$ cat src/rtl/cpu_multicycle.sv
// cpu_multicycle: four-phase multicycle core (FETCH -> DECODE -> EXECUTE -> WRITEBACK) with a debug register read port.
// Optional macro CPU_ILLEGAL_HALT_EN: undefined opcodes halt the core (illegal=1) instead of executing as NOP.

module cpu_multicycle #(
   parameter int WORD_SIZE = 8,
   parameter int ADDR_SIZE = 8,
   parameter int REG_COUNT = 8,
   localparam int RB = $clog2(REG_COUNT)
) (
   input  logic                     clk,
   input  logic                     rst,
   output logic                     imem_req,
   output logic [ADDR_SIZE-1:0]     imem_addr,
   input  logic                     imem_ack,
   input  logic [2*WORD_SIZE-1:0]   imem_data,
   output logic [ADDR_SIZE-1:0]     pc,
   output logic                     halted,
   output logic                     illegal,
   input  logic [RB-1:0]            dbg_idx,
   output logic [WORD_SIZE-1:0]     dbg_data
);

   // Fetch handshake: imem_req is high for the whole FETCH state with imem_addr held at pc;
   // the transfer completes on the rising edge where imem_req and imem_ack are both high.

   localparam logic [4:0] OP_NOP  = 5'h00;
   localparam logic [4:0] OP_ADD  = 5'h01;
   localparam logic [4:0] OP_SUB  = 5'h02;
   localparam logic [4:0] OP_AND  = 5'h03;
   localparam logic [4:0] OP_OR   = 5'h04;
   localparam logic [4:0] OP_XOR  = 5'h05;
   localparam logic [4:0] OP_MOV  = 5'h06;
   localparam logic [4:0] OP_SET  = 5'h10;
   localparam logic [4:0] OP_JMP  = 5'h11;
   localparam logic [4:0] OP_JZ   = 5'h12;
   localparam logic [4:0] OP_HALT = 5'h1F;

   typedef enum logic [2:0] {
      S_FETCH,
      S_DECODE,
      S_EXECUTE,
      S_WRITEBACK,
      S_HALT
   } state_t;

   state_t                   state_q, state_d;
   logic [2*WORD_SIZE-1:0]   inst_q, inst_d;
   logic [ADDR_SIZE-1:0]     pc_q, pc_d;
   logic [WORD_SIZE-1:0]     regs_q [REG_COUNT];
   logic [WORD_SIZE-1:0]     regs_d [REG_COUNT];
   logic [WORD_SIZE-1:0]     op_a_q, op_a_d;
   logic [WORD_SIZE-1:0]     op_b_q, op_b_d;
   logic [WORD_SIZE-1:0]     result_q, result_d;
   logic                     flag_z_q, flag_z_d;
   logic                     flag_c_q, flag_c_d;
   logic                     wr_en_q, wr_en_d;
   logic                     jump_q, jump_d;
   logic                     halted_q, halted_d;
   logic                     illegal_q, illegal_d;

   logic [4:0]               opcode;
   logic [RB-1:0]            rx;
   logic [RB-1:0]            ry;
   logic [WORD_SIZE-1:0]     imm;
   logic [ADDR_SIZE-1:0]     jump_target;
   logic                     is_alu;
   logic                     is_write;
   logic [WORD_SIZE:0]       add_full;
   logic [WORD_SIZE-1:0]     alu_res;
   logic                     alu_c;

   assign opcode      = inst_q[2*WORD_SIZE-1 -: 5];
   assign rx          = inst_q[2*WORD_SIZE-6 -: RB];
   assign ry          = inst_q[2*WORD_SIZE-6-RB -: RB];
   assign imm         = inst_q[WORD_SIZE-1:0];
   assign jump_target = ADDR_SIZE'(imm);
   assign is_alu      = (opcode >= OP_ADD) && (opcode <= OP_XOR);
   assign is_write    = is_alu || (opcode == OP_MOV) || (opcode == OP_SET);
   assign add_full    = {1'b0, op_a_q} + {1'b0, op_b_q};

`ifdef CPU_ILLEGAL_HALT_EN
   logic is_defined;
   assign is_defined = is_alu || (opcode == OP_NOP) || (opcode == OP_MOV) || (opcode == OP_SET) ||
                       (opcode == OP_JMP) || (opcode == OP_JZ) || (opcode == OP_HALT);
`endif

   // Gated with rst so a fetch is never requested while the core is held in reset.
   assign imem_req  = (state_q == S_FETCH) && !rst;
   assign imem_addr = pc_q;
   assign pc        = pc_q;
   assign halted    = halted_q;
   assign illegal   = illegal_q;
   assign dbg_data  = regs_q[dbg_idx];

   always_comb begin
      alu_res = '0;
      alu_c   = 1'b0;
      case (opcode)
         OP_ADD: begin
            alu_res = add_full[WORD_SIZE-1:0];
            alu_c   = add_full[WORD_SIZE];
         end
         OP_SUB: begin
            alu_res = op_a_q - op_b_q;
            alu_c   = op_a_q < op_b_q;
         end
         OP_AND:  alu_res = op_a_q & op_b_q;
         OP_OR:   alu_res = op_a_q | op_b_q;
         OP_XOR:  alu_res = op_a_q ^ op_b_q;
         default: ;
      endcase
   end

   always_comb begin
      state_d   = state_q;
      inst_d    = inst_q;
      pc_d      = pc_q;
      regs_d    = regs_q;
      op_a_d    = op_a_q;
      op_b_d    = op_b_q;
      result_d  = result_q;
      flag_z_d  = flag_z_q;
      flag_c_d  = flag_c_q;
      wr_en_d   = wr_en_q;
      jump_d    = jump_q;
      halted_d  = halted_q;
      illegal_d = illegal_q;
      case (state_q)
         S_FETCH: begin
            if (imem_ack) begin
               inst_d  = imem_data;
               state_d = S_DECODE;
            end
         end
         S_DECODE: begin
            op_a_d  = regs_q[rx];
            op_b_d  = regs_q[ry];
            state_d = S_EXECUTE;
         end
         S_EXECUTE: begin
            wr_en_d = is_write;
            jump_d  = (opcode == OP_JMP) || ((opcode == OP_JZ) && flag_z_q);
            if (is_alu) begin
               result_d = alu_res;
               flag_z_d = (alu_res == '0);
               flag_c_d = alu_c;
            end else if (opcode == OP_MOV) begin
               result_d = op_b_q;
            end else if (opcode == OP_SET) begin
               result_d = imm;
            end
            state_d = S_WRITEBACK;
         end
         S_WRITEBACK: begin
            if (wr_en_q) begin
               regs_d[rx] = result_q;
            end
            if (opcode == OP_HALT) begin
               halted_d = 1'b1;
               state_d  = S_HALT;
            end
`ifdef CPU_ILLEGAL_HALT_EN
            else if (!is_defined) begin
               // pc is left on the offending instruction for post-mortem inspection.
               halted_d  = 1'b1;
               illegal_d = 1'b1;
               state_d   = S_HALT;
            end
`endif
            else begin
               pc_d    = jump_q ? jump_target : pc_q + ADDR_SIZE'(1);
               state_d = S_FETCH;
            end
         end
         S_HALT:  ;
         default: state_d = S_HALT;
      endcase
   end

   always_ff @(posedge clk or posedge rst) begin
      if (rst) begin
         state_q   <= S_FETCH;
         inst_q    <= '0;
         pc_q      <= '0;
         for (int i = 0; i < REG_COUNT; i++) begin
            regs_q[i] <= '0;
         end
         op_a_q    <= '0;
         op_b_q    <= '0;
         result_q  <= '0;
         flag_z_q  <= 1'b0;
         flag_c_q  <= 1'b0;
         wr_en_q   <= 1'b0;
         jump_q    <= 1'b0;
         halted_q  <= 1'b0;
         illegal_q <= 1'b0;
      end else begin
         state_q   <= state_d;
         inst_q    <= inst_d;
         pc_q      <= pc_d;
         regs_q    <= regs_d;
         op_a_q    <= op_a_d;
         op_b_q    <= op_b_d;
         result_q  <= result_d;
         flag_z_q  <= flag_z_d;
         flag_c_q  <= flag_c_d;
         wr_en_q   <= wr_en_d;
         jump_q    <= jump_d;
         halted_q  <= halted_d;
         illegal_q <= illegal_d;
      end
   end

endmodule
$ cat config.mk
export PLATFORM = asap7
export DESIGN_NAME = cpu_multicycle
export DESIGN_NICKNAME = d
export VERILOG_FILES = /design/src/rtl/cpu_multicycle.sv
export SDC_FILE = /design/constraint.sdc
export NUM_CORES = 1
export LEC_CHECK = 0
export BUFFER_PORTS_ARGS = -buffer_cell BUFx2_ASAP7_75t_R
export CAP_MARGIN = 20
export CORE_MARGIN = 1
export CORE_UTILIZATION = 60
export CORNER = BC
export CTS_BUF_LIST = BUFx8_ASAP7_75t_R
export CTS_CLUSTER_SIZE = 16
export DETAILED_ROUTE_END_ITERATION = 8
export GPL_TIMING_DRIVEN = 1
export PLACE_DENSITY = 0.83
export SLEW_MARGIN = 20
export SYNTH_ARGS = -nofsm -noshare
export SYNTH_HDL_FRONTEND = slang
export SYNTH_SLANG_ARGS = --single-unit
$ cat constraint.sdc
# times in ps, capacitances in fF
create_clock -name clk -period 650 [get_ports clk]
set_input_delay 130 -clock clk [delete_from_list [all_inputs] [get_ports clk]]
set_output_delay 130 -clock clk [all_outputs]
set_load 5 [all_outputs]
Word level (Yosys, flattened, before mapping)
Cells that the tools add are included.
{"block": "word_totals", "regBits": 119, "latch_bits": 0, "ram_bits": 0, "romBits": 0, "out_inout_bits": 27, "elab_cells": 88, "mem_count": 0}
{"block": "classes", "add_sub_neg": 3, "n_mul": 0, "n_div": 0, "n_lt_le_gt_ge": 6, "n_eq_ne": 15, "n_shift": 0, "n_mux": 20, "n_bitwise": 8, "n_reduce_logical": 18}
{"op": "two-way mux 8 bit", "count": 11}
{"op": "binary-select mux 8 bit (select 3 bit)", "count": 3}
{"op": "bitwise mux 64 bit", "count": 1}
{"op": "case mux 8 bit (5 select lines)", "count": 1}
{"op": "demux 8 bit (select 3 bit)", "count": 1}
{"op": "== test 5 bit (second input constant)", "count": 4}
{"op": "== test 5 x 3 -> 1 bit (second input constant)", "count": 3}
{"op": "case mux 3 bit (5 select lines)", "count": 1}
{"op": "AND reduction 2 bit", "count": 7}
{"op": "greater-or-equal comparator 4 bit (second input constant)", "count": 3}
{"op": "inverter 3 -> 4 bit", "count": 3}
{"op": "== test 5 x 2 -> 1 bit (second input constant)", "count": 2}
{"op": "adder 8 x 1 -> 8 bit (second input constant)", "count": 1}
{"op": "adder 8 bit", "count": 1}
{"op": "AND 8 bit", "count": 1}
{"op": "logical NOT 8 bit", "count": 1}
{"op": "OR 8 bit", "count": 1}
{"op": "subtractor 8 bit", "count": 1}
{"op": "XOR 8 bit", "count": 1}
{"op": "== test 3 x 2 -> 1 bit (second input constant)", "count": 2}
{"op": "two-way mux 3 bit", "count": 2}
{"op": "== test 5 x 1 -> 1 bit (second input constant)", "count": 1}
{"op": "greater-or-equal comparator 5 x 1 -> 1 bit (second input constant)", "count": 1}
{"op": "<= comparator 5 x 3 -> 1 bit (second input constant)", "count": 1}
{"op": "other kinds (10)", "count": 16}

Depth between registers and ports, before layout
Gate-level depths: netlist of the first run.
{"block": "logic_depth", "word_depth": 6, "ltp_mapped": 15}

Worst setup path after synthesis of the first run
OpenSTA, ideal clock, no wires.
{"block": "synth_path", "path_type": "in2out", "startpoint": "input rst", "endpoint": "output imem_req", "arrival_time_ps": 434.5, "required_time_ps": 520.0, "slack_ps": 85.5, "stages": 2, "n_path_buf": 0, "cell_sequence": "INVx1 -> AND2x2"}
{"block": "synth_via", "elab_chain_cells": 2}
{"element": "start, declared", "line": "11", "source": "input logic rst,"}
{"element": "logical NOT 1 bit (no line)"}
{"element": "logical AND 1 bit", "line": "88", "source": "assign imem_req = (state_q == S_FETCH) && !rst;"}
{"element": "end, declared", "line": "12", "source": "output logic imem_req,"}
Every way passes these cells.

Final worst setup path of the first run
{"block": "layout_path", "startpoint": "input dbg_idx[0]", "endpoint": "output dbg_data[4]"}
{"block": "layout_via", "elab_chain_cells": 4}
{"element": "start, declared", "line": "19", "source": "input logic [RB-1:0] dbg_idx,"}
{"element": "inverter 3 -> 4 bit (not written as such)", "line": "93", "source": "assign dbg_data = regs_q[dbg_idx];"}
{"element": "binary-select mux 8 bit (select 3 bit)", "line": "93"}
{"element": "two-way mux 8 bit (not written as such) (2 in series)", "line": "93"}
{"element": "end, declared", "line": "20", "source": "output logic [WORD_SIZE-1:0] dbg_data"}
Every way passes these cells. The select of a mux whose other input is x is not followed.

==> flow_summary.json, run 1 <==
{
  "grt_use_total_pct": 13.2,
  "cp_slowest_cell": "INVx1",
  "critPathArrivalTime_ps": 361,
  "layout.nets": 1099,
  "cts.sinks": 119,
  "postCtsSetupBuffers": 0,
  "dieArea_um2": 272,
  "vias": 9849,
  "tightest_slew_ps": 213,
  "drv_slew": 0,
  "period_share_pct": 75.5,
  "ys_warn_count": 1,
  "synthCells": 970,
  "core_area_um2": 207,
  "dpl_cell_area_um2": 132,
  "syn_area_um2": 126,
  "worstRegToRegCells": 14,
  "critPathMaxFanout": 37,
  "clk_path_buf_depth": 2,
  "ys_dominant_reg_cell": "DFFASRHQNx1",
  "drc": 0,
  "crit_end": "dbg_data[4]",
  "setup_viol": 0,
  "area_growth_pct": 8.01,
  "dp_cells": 1163,
  "gp_congestion": 0.605,
  "row_count": 53,
  "cts_resized": 0,
  "clkTransAtPathRegs_ps": 12,
  "status": "complete, no violations",
  "wire_per_inst_um": 2.42,
  "cts_max_level": 4,
  "path_cells": "BUFx2, INVx1, OA211x2, AO21x1, OA21x2, BUFx2",
  "p_leak_nw": 74.5,
  "reg2reg_slack_ps": 207,
  "synth-seq-area-share_pct": 35.7,
  "clock.fmax_mhz": 2040,
  "maxCapViolCount": 0,
  "cts_tree": "done",
  "ant_nets": 0,
  "avgSynthCellArea_um2": 0.130,
  "max_slew_margin_pct": 33.3,
  "power_density_nw_per_um2": 13800,
  "cts-root-buf": "BUFx8",
  "num_io_pins": 49,
  "port_buffers": 47,
  "hp-class": "register to register",
  "setup_tns_ps": 0,
  "layoutNonFillerInstCount": 1195,
  "drt_iter0_drc": 236,
  "cts_buffers": 17,
  "synthArstFlopShare_pct": 100,
  "totalWireLength_mm": 2.89,
  "critPathCaptureType": "output port",
  "drive_gt1_share_pct": 31.4,
  "cp_common_cell": "BUFx2",
  "hold_viol": 0,
  "start_util_pct": 60.9,
  "die_height_um": 16.5,
  "vias_per_cell": 8.24,
  "required_ps": 520,
  "critPathLaunchType": "primary input",
  "clk_latency_ps": 52,
  "dp_hpwl_mm": 2.11,
  "stdcell_area_um2": 136,
  "fin_skew_ps": 6.43,
  "ir_worst_vdd_uv": 4210,
  "crit_start": "dbg_idx[0]",
  "grt_overflow": 0,
  "die_w_um": 16.5,
  "cts_hold_buffers": 0,
  "period_needed_ps": 491,
  "grt_max_degree": 63,
  "first_global_vias": 8706,
  "max_stage_delay_ps": 67,
  "diodes": 0,
  "dr.pass1.iters": 5,
  "synth-seq-cells": 119,
  "reg2reg_from": "inst_q[11]$_DFFE_PP0P_",
  "grt_pass1_wl_mm": 4.52,
  "critPathKind": "primary input to output port",
  "synth_cell_type_count": 51,
  "rsz0062_at_grt": "no",
  "r2r_end": "result_q[6]$_DFFE_PP0P_"
}
synthesized netlist by cell type, types with 8 or more instances:
master	instances	share of area [%]
AND2x2	38	2.6
AND3x1	47	3.3
AND4x1	8	0.65
AO21x1	77	5.3
AOI21x1	53	4.9
BUFx2	71	4.1
DFFASRHQNx1	119	36
INVx1	94	3.3
NAND2x1	116	8.0
NOR2x1	22	1.5
OA211x2	95	8.8
OA21x2	66	5.3
OA222x2	8	1.1
OAI21x1	8	0.74
OAI22x1	9	1.0
OR2x2	16	1.1
OR3x1	44	3.0
XNOR2x2	11	1.4
cell type report:
type | count | area, um2
clock buffer | 18 | 3.15
tap | 106 | 3.09
fill | 1102 | 70.8
multi-input combinational | 673 | 70.4
clock inverter | 14 | 1.41
tie | 120 | 5.25
timing repair buffer | 50 | 3.69
sequential | 119 | 45.1
inverter | 95 | 4.20
state kept, by name (all words and copies together) (netlist names):
signal,cells
inst_q,16
regs_q,64
flag_z_q,1
imem_addr,8
op_b_q,8
wr_en_q,1
op_a_q,8
state_q,3
result_q,8
jump_q,1
halted,1
cell usage in the layout (no fill, tap or decap), types with 11 or more instances in the layout:
master,netlist,routed
AND2x2,38,38
AND3x1,47,47
AO21x1,77,77
AOI21x1,53,53
BUFx2,71,47
BUFx8,0,18
DFFASRHQNx1,119,119
INVx1,94,93
NAND2x1,116,116
NOR2x1,22,22
OA211x2,95,95
OA21x2,66,66
OR2x2,16,16
OR3x1,44,44
TIEHIx1,1,119
XNOR2x2,11,11
per-layer routing:
| layer | wire length (um) | vias up | GRT usage [%] |
|---|---|---|---|
| M4 | 430 | 61 | 3.08 |
| M5 | 44 | 4 | 2.29 |
| M6 | 2 | 0 | 0 |
| M1 | - | 3483 | - |
| M3 | 1490 | 895 | 27.7 |
| M7 | 0 | - | 0 |
| M2 | 921 | 5406 | 31.3 |
worst min-delay path by stage:
| stage | start | to | slack (ps) | cells after the start |
|---|---|---|---|---|
| 2_1_floorplan | halted$_DFFE_PP0P_ | halted$_DFFE_PP0P_ | 36 | 1 |
| 6_report | halted$_DFFE_PP0P_ | halted$_DFFE_PP0P_ | 38 | 1 |
| 5_1_grt | halted$_DFFE_PP0P_ | halted$_DFFE_PP0P_ | 39 | 1 |
| 3_3_place_gp | halted$_DFFE_PP0P_ | halted$_DFFE_PP0P_ | 38 | 1 |
| 3_5_place_dp | halted$_DFFE_PP0P_ | halted$_DFFE_PP0P_ | 37 | 1 |
| 4_1_cts | halted$_DFFE_PP0P_ | halted$_DFFE_PP0P_ | 38 | 1 |
cell families (layout without fill, tap and decap cells):
logic type      count (synthesis)  in the layout  synth area share, %
fa+ha+maj                       3              3                0.370
compound gates                345            345                 31.2
xor+xnor                       16             16                 2.07
flops                         119            119                 35.7
simple gates                  309            309                 22.2
other cells                     2            120               0.0693
buf+inv                       176            177                 8.40
worst max-delay path: cells and delay by family:
kind / cells / cell delay (ps)
AOI/OAI and AO/OA: 3 / 86
buffers and inverters: 3 / 132
power breakdown:
part / total (mW) / internal, mW / switching [mW] / leakage, nW
Clock: 0.265 / 0.138 / 0.127 / 3.63
Sequential: 0.602 / 0.389 / 0.213 / 13.1
Combinational: 1.01 / 0.510 / 0.502 / 57.8
per-stage QoR:
step	setup slack, ps	utilization, %	hold slack [ps]	total power [mW]
after detailed placement	167	63.6	37.1	1.60
final	159	65.8	38.1	1.88
after global placement	169	63.6	37.9	1.59
after CTS	166	65.8	38.0	1.87
after global routing	156	65.8	39.4	1.93
after floorplan	85.5	-	36.0	1.52
No activity file was read; power rests on OpenSTA's default activity.
==> run 2, diff against run 1 <==
--- a/config.mk
+++ b/config.mk
@@ -5,6 +5,7 @@
 export SDC_FILE = /design/constraint.sdc
 export NUM_CORES = 1
 export LEC_CHECK = 0
+export ABC_AREA = 1
 export BUFFER_PORTS_ARGS = -buffer_cell BUFx2_ASAP7_75t_R
 export CAP_MARGIN = 20
 export CORE_MARGIN = 1
==> constraint.sdc (replaced) <==
# times in ps, capacitances in fF
create_clock -name clk -period 494 [get_ports clk]
set_input_delay 98.8 -clock clk [delete_from_list [all_inputs] [get_ports clk]]
set_output_delay 98.8 -clock clk [all_outputs]
set_load 5 [all_outputs]
==> run 2 against run 1 <==
  * Global-route usage shrank 0.30 points
  * Worst hold slack gained 0.24 ps
  * Via count shrank 6.0%
  * Clock power grew 28%
  * Non-clock buffer count grew 2
  * Combinational power grew 37%
  * Register-to-register slack lost 47 ps
  * Utilization grew 0.95 points
  * Sequential power grew 29%
  * Critical path depth grew 2
  * Sequential share of layout area grew 0.92 points
==> flow_summary.json, run 2 <==
{
  "drt_iter0_drc": 273,
  "grt_use_total_pct": 12.9,
  "setup_viol": 0,
  "cts_max_level": 4,
  "yosysMostFrequentCell": "AO21x1",
  "cts_resized": 0,
  "clkTransAtPathRegs_ps": 12,
  "wl_m4_um": 378,
  "setup_tns_ps": 0,
  "wire_per_inst_um": 2.31,
  "diodes": 0,
  "reg2reg_from": "inst_q[11]$_DFFE_PP0P_",
  "critPathLaunchType": "primary input",
  "synth_cell_type_count": 38,
  "ys_warn_count": 1,
  "cp_common_cell": "AO21x1",
  "wl_m3_mm": 1.39,
  "cts-root-buf": "BUFx8",
  "power_density_nw_per_um2": 18800,
  "ys_dominant_reg_cell": "DFFASRHQNx1",
  "path_cells": "BUFx2, INVx1, BUFx3, AO21x1, AO21x1, AO21x1, NAND2x1, BUFx2",
  "synth_common_cells": "AO21x1 (254), NAND2x1 (121), DFFASRHQNx1 (119)",
  "path_buf_inv": 4,
  "drive_gt1_share_pct": 21.1,
  "drv_slew": 0,
  "max_slew_margin_pct": 31.3,
  "synthCells": 957,
  "vias": 9262,
  "area_growth_pct": 9.27,
  "final_cell_mix": "AO21x1 (254), NAND2x1 (121), DFFASRHQNx1 (119), TIEHIx1 (119)",
  "port_buffers": 47,
  "yosysTopAreaCell": "DFFASRHQNx1",
  "grt_pass1_wl_mm": 4.30,
  "p_leak_nw": 66.7,
  "clock.fmax_mhz": 2570,
  "grt_overflow": 0,
  "clk_latency_ps": 49,
  "cts_buffers": 17,
  "dp_hpwl_mm": 1.98,
  "rsz0062_at_grt": "no",
  "synth-seq-area-share_pct": 37.2,
  "dp_cells": 1166,
  "hp-start": "halted$_DFFE_PP0P_",
  "largest_reg_flops": 64,
  "yosysTopAreaCellShare_pct": 37.2,
  "crit_start": "dbg_idx[0]",
  "dieArea_um2": 263,
  "ir_worst_vdd_uv": 5390,
  "final_common_cell": "AO21x1",
  "cts_tree": "done",
  "hold_ws_ps": 38.4,
  "gp_congestion": 0.603,
  "tightest_slew_ps": 220,
  "cts_hold_buffers": 0,
  "critPathArrivalTime_ps": 290,
  "reg2reg_slack_ps": 160,
  "clk_path_buf_depth": 2,
  "hp-class": "register to register",
  "ant_nets": 0,
  "hold_viol": 0,
  "critPathCaptureType": "output port",
  "avgSynthCellArea_um2": 0.127,
  "dr.pass1.iters": 4,
  "layout.nets": 1104,
  "first_global_vias": 8001,
  "wl_m2_um": 932,
  "synthArstFlopShare_pct": 100,
  "period_needed_ps": 389,
  "required_ps": 395,
  "max_stage_delay_ps": 39,
  "final_core_util_pct": 66.8,
  "stdcell_area_um2": 133,
  "totalWireLength_mm": 2.76,
  "syn_area_um2": 121,
  "synth_area_leaders": "DFFASRHQNx1 (37%), AO21x1 (18%), NAND2x1 (8.7%)",
  "drc": 0,
  "regMostFlops": "regs_q",
  "period_share_pct": 78.8,
  "cts.sinks": 119,
  "layoutNonFillerInstCount": 1197,
  "grt_max_degree": 120,
  "vias_per_cell": 7.74,
  "dpl_cell_area_um2": 128,
  "synth-seq-cells": 119,
  "reg_top3": "regs_q (64), inst_q (16)",
  "status": "complete, no violations",
  "critPathKind": "primary input to output port",
  "cp_slowest_cell": "BUFx2",
  "num_io_pins": 49,
  "start_util_pct": 61.1,
  "row_count": 52,
  "maxCapViolCount": 0,
  "critical_path.top_delay_family": "buffers and inverters",
  "critPathMaxFanout": 33,
  "die_height_um": 16.2,
  "core_area_um2": 199,
  "postCtsSetupBuffers": 0,
  "fin_skew_ps": 3.80,
  "die_w_um": 16.2
}
run 2: changes by cell type after synthesis, moves of 11 or more:
cell and delta:
OAI21x1 +11, XNOR2x2 -11, AO21x1 +177, NOR2x1 +11, AOI21x1 -28, BUFx2 -14
OR2x2 -13, OA21x2 +17, OR3x1 -44, OA211x2 -93
run 2: layer usage:
layer  share of wire [%]  vias to the layer above  global-route usage, %
M2                    34                     5014                   31.8
M4                    14                       67                   2.61
M5                   2.2                        2                   2.47
M7                     0                        -                      0
M6                     0                        0                      0
M3                    50                      810                   26.2
M1                     -                     3369                      -
run 2: worst paths after layout:
kind / endpoint / cells past startpoint
setup / recovery: dbg_data[7] / 8
hold / removal: halted$_DFFE_PP0P_ / 1
setup reg to reg: flag_z_q$_DFFE_PP0P_ / 15
hold reg to reg: halted$_DFFE_PP0P_ / 1
max in group asynchronous: regs_q[17]$_DFFE_PP0P_ / 3
min in group asynchronous: inst_q[12]$_DFFE_PP0P_ / 3
run 2: layout make-up:
cell class | instances | area [um2]
repair buffers | 52 | 3.92
tie cells | 120 | 5.25
flip-flops and latches | 119 | 45.1
clock buffers | 19 | 3.32
multi-input cells | 682 | 67.0
inverters | 89 | 4.10
fillers | 1091 | 66.0
clock inverters | 12 | 0.933
well taps | 104 | 3.03
run 2: through the flow:
stage | setup WS (ps) | power, mW
2_1_floorplan | 104 | 2.00
3_3_place_gp | 115 | 2.13
3_5_place_dp | 113 | 2.14
4_1_cts | 113 | 2.48
5_1_grt | 101 | 2.57
6_report | 105 | 2.50
run 2: cell families after synthesis:
| kind of cell | share of synthesized area [%] |
|---|---|
| adders and majority gates | 0.168 |
| other | 0.0721 |
| and+or+nand+nor | 19.8 |
| xor gates and xnor gates | 1.47 |
| DFF | 37.2 |
| buffers and inverters | 7.59 |
| AOI/OAI and AO/OA | 33.7 |
run 2: power by group:
group	internal (mW)	total, mW	leakage, nW	switching, mW
clock network	0.185	0.340	3.54	0.155
registers	0.523	0.775	12.9	0.252
logic	0.639	1.38	50.3	0.742
==> run 3, diff against run 2 <==
--- a/config.mk
+++ b/config.mk
@@ -9,7 +9,7 @@
 export BUFFER_PORTS_ARGS = -buffer_cell BUFx2_ASAP7_75t_R
 export CAP_MARGIN = 20
 export CORE_MARGIN = 1
-export CORE_UTILIZATION = 60
+export CORE_UTILIZATION = 57
 export CORNER = BC
 export CTS_BUF_LIST = BUFx8_ASAP7_75t_R
 export CTS_CLUSTER_SIZE = 16
==> constraint.sdc (replaced) <==
# times in ps, capacitances in fF
create_clock -name clk -period 350 [get_ports clk]
set_input_delay 70 -clock clk [delete_from_list [all_inputs] [get_ports clk]]
set_output_delay 70 -clock clk [all_outputs]
set_load 5 [all_outputs]
==> run 3 against run 2 <==
  * Clock skew up 0.099 ps
  * Register-to-register slack got worse by 110 ps
  * Via count grew 1.2%
  * Worst hold slack got worse by 2.8 ps
  * Critical path type is now register to register
  * Sequential share of layout area fell by 0.27 points
  * Critical path depth up 7
==> flow_summary.json, run 3 (synthesized netlist as in run 2, its figures left out) <==
{
  "tightest_slew_ps": 192,
  "worst_slack_ps": 45.9,
  "num_io_pins": 49,
  "status": "complete, no violations",
  "max_slew_margin_pct": 39.9,
  "grt_pass1_wl_mm": 4.41,
  "cts_max_level": 4,
  "cp_slowest_cell": "DFFASRHQNx1",
  "area_growth_pct": 10.2,
  "path_buf_inv": 1,
  "clk_latency_ps": 48,
  "die_w_um": 16.6,
  "cts-root-buf": "BUFx8",
  "pwr-share-comb_pct": 56.5,
  "reg2reg_slack_ps": 46,
  "die_height_um": 16.6,
  "wl_m2_um": 916,
  "critPathMaxFanout": 8,
  "fin_skew_ps": 3.90,
  "ir_worst_vdd_uv": 9500,
  "top_layer": "M5",
  "drt_iter0_drc": 365,
  "wl_m4_um": 388,
  "critical_path.top_delay_family": "simple AND/OR/NAND/NOR gates",
  "start_util_pct": 58.4,
  "required_ps": 392,
  "p_leak_nw": 67.8,
  "drive_gt1_share_pct": 21.7,
  "crit_end": "flag_z_q$_DFFE_PP0P_",
  "layout.nets": 1114,
  "drv_slew": 0,
  "dp_hpwl_mm": 1.96,
  "critPathLaunchType": "register",
  "wire_per_inst_um": 2.36,
  "intPower_mw": 1.92,
  "gp_congestion": 0.591,
  "dp_slack_ps": 52.0,
  "crit_start": "inst_q[13]$_DFFE_PP0P_",
  "clkTransAtPathRegs_ps": 12,
  "row_count": 53,
  "grt_max_degree": 120,
  "reg_top3": "regs_q (64), inst_q (16)",
  "p_switching_mw": 1.61,
  "setup_tns_ps": 0,
  "postCtsSetupBuffers": 0,
  "setup_viol": 0,
  "period_share_pct": 86.9,
  "largest_reg_flops": 64,
  "grt_overflow": 0,
  "r2r_end": "flag_z_q$_DFFE_PP0P_",
  "ant_nets": 0,
  "critPathArrivalTime_ps": 346,
  "cts_resized": 0,
  "hold_viol": 0,
  "final_common_cell": "AO21x1",
  "clk_path_buf_depth": 2,
  "grt_use_total_pct": 12.5,
  "drc": 0,
  "reg2reg_from": "inst_q[13]$_DFFE_PP0P_",
  "cts.sinks": 119,
  "period_needed_ps": 304,
  "final_cell_mix": "AO21x1 (254), NAND2x1 (121), DFFASRHQNx1 (119), TIEHIx1 (119), INVx1 (85)",
  "vias_per_cell": 7.75,
  "totalWireLength_mm": 2.85,
  "p_total_mw": 3.54,
  "maxCapViolCount": 0,
  "cp_common_cell": "NAND2x1",
  "max_stage_delay_ps": 57,
  "vias": 9374,
  "cts_tree": "done",
  "critPathKind": "register to register",
  "regMostFlops": "regs_q",
  "dr.pass1.iters": 4,
  "first_global_vias": 8218,
  "power_density_nw_per_um2": 26500,
  "diodes": 0,
  "clkPwrFrac_pct": 13.7,
  "worstRegToRegCells": 15,
  "wl_m3_mm": 1.44,
  "core_area_um2": 208,
  "netSwitchingFraction_pct": 45.6,
  "path_cells": "NAND2x1, NOR2x1, NAND2x2, NAND2x1, NAND2x2, FAx1, INVx1, OAI21x1, NOR2x1, NAND3x1, NOR3x1, NAND2x1, NOR2x1, NAND2x1, OAI21x1",
  "cts_buffers": 17,
  "worst-path-stages": 15,
  "critPathCaptureType": "register",
  "clock.fmax_mhz": 3290,
  "port_buffers": 47,
  "dieArea_um2": 275,
  "pwr-share-seq_pct": 29.8,
  "rsz0062_at_grt": "no",
  "hp-class": "primary input to register",
  "cts_hold_buffers": 0
}
run 3: cell types whose count changed in the layout (fill, tap and decap cells not counted), moves of 2 or more:
cell / change
BUFx3: +9
BUFx8: +2
INVx1: +2
INVx4: -2
INVx5: -2
run 3: power groups by stage:
stage                     clock, mW  combinational (mW)  sequential [mW]
after floorplan                   0                1.88            0.947
after global placement            0                1.96             1.05
after detailed placement          0                1.98             1.06
after CTS                     0.484                1.99             1.05
after global routing          0.500                2.07             1.07
final                         0.485                2.00             1.05
run 3: layer usage:
metal	global-route usage (%)	up-vias
M1	-	3388
M6	0	0
M5	3.70	0
M7	0	-
M3	25.5	839
M4	2.86	118
M2	29.1	5029
run 3: metrics by stage:
step                      hold slack, ps  area [um2]  util, %  cells
final                               35.5         134     64.3   1209
after global routing                33.7         134     64.3   1209
after CTS                           34.9         134     64.3   1209
after detailed placement            38.5         129     62.2   1178
after global placement              38.0         129     62.2   1178
after floorplan                     36.0         127        -   1075
run 3: cell type report:
type	instances	area, um2
tie cells	120	5.25
fillers	1088	74.2
clock inverters	10	0.656
clock buffers	21	3.67
well taps	106	3.09
multi-input cells	682	67.0
repair buffers	62	4.86
flip-flops and latches	119	45.1
inverters	89	4.10
run 3: worst min-delay path by stage:
stage	startpoint	end	slack (ps)	cells past startpoint
2_1_floorplan	halted$_DFFE_PP0P_	halted$_DFFE_PP0P_	36	1
3_3_place_gp	halted$_DFFE_PP0P_	halted$_DFFE_PP0P_	38	1
3_5_place_dp	halted$_DFFE_PP0P_	halted$_DFFE_PP0P_	39	1
4_1_cts	imem_data[9]	inst_q[9]$_DFFE_PP0P_	35	2
5_1_grt	imem_data[15]	inst_q[15]$_DFFE_PP0P_	34	2
6_report	imem_data[9]	inst_q[9]$_DFFE_PP0P_	36	2
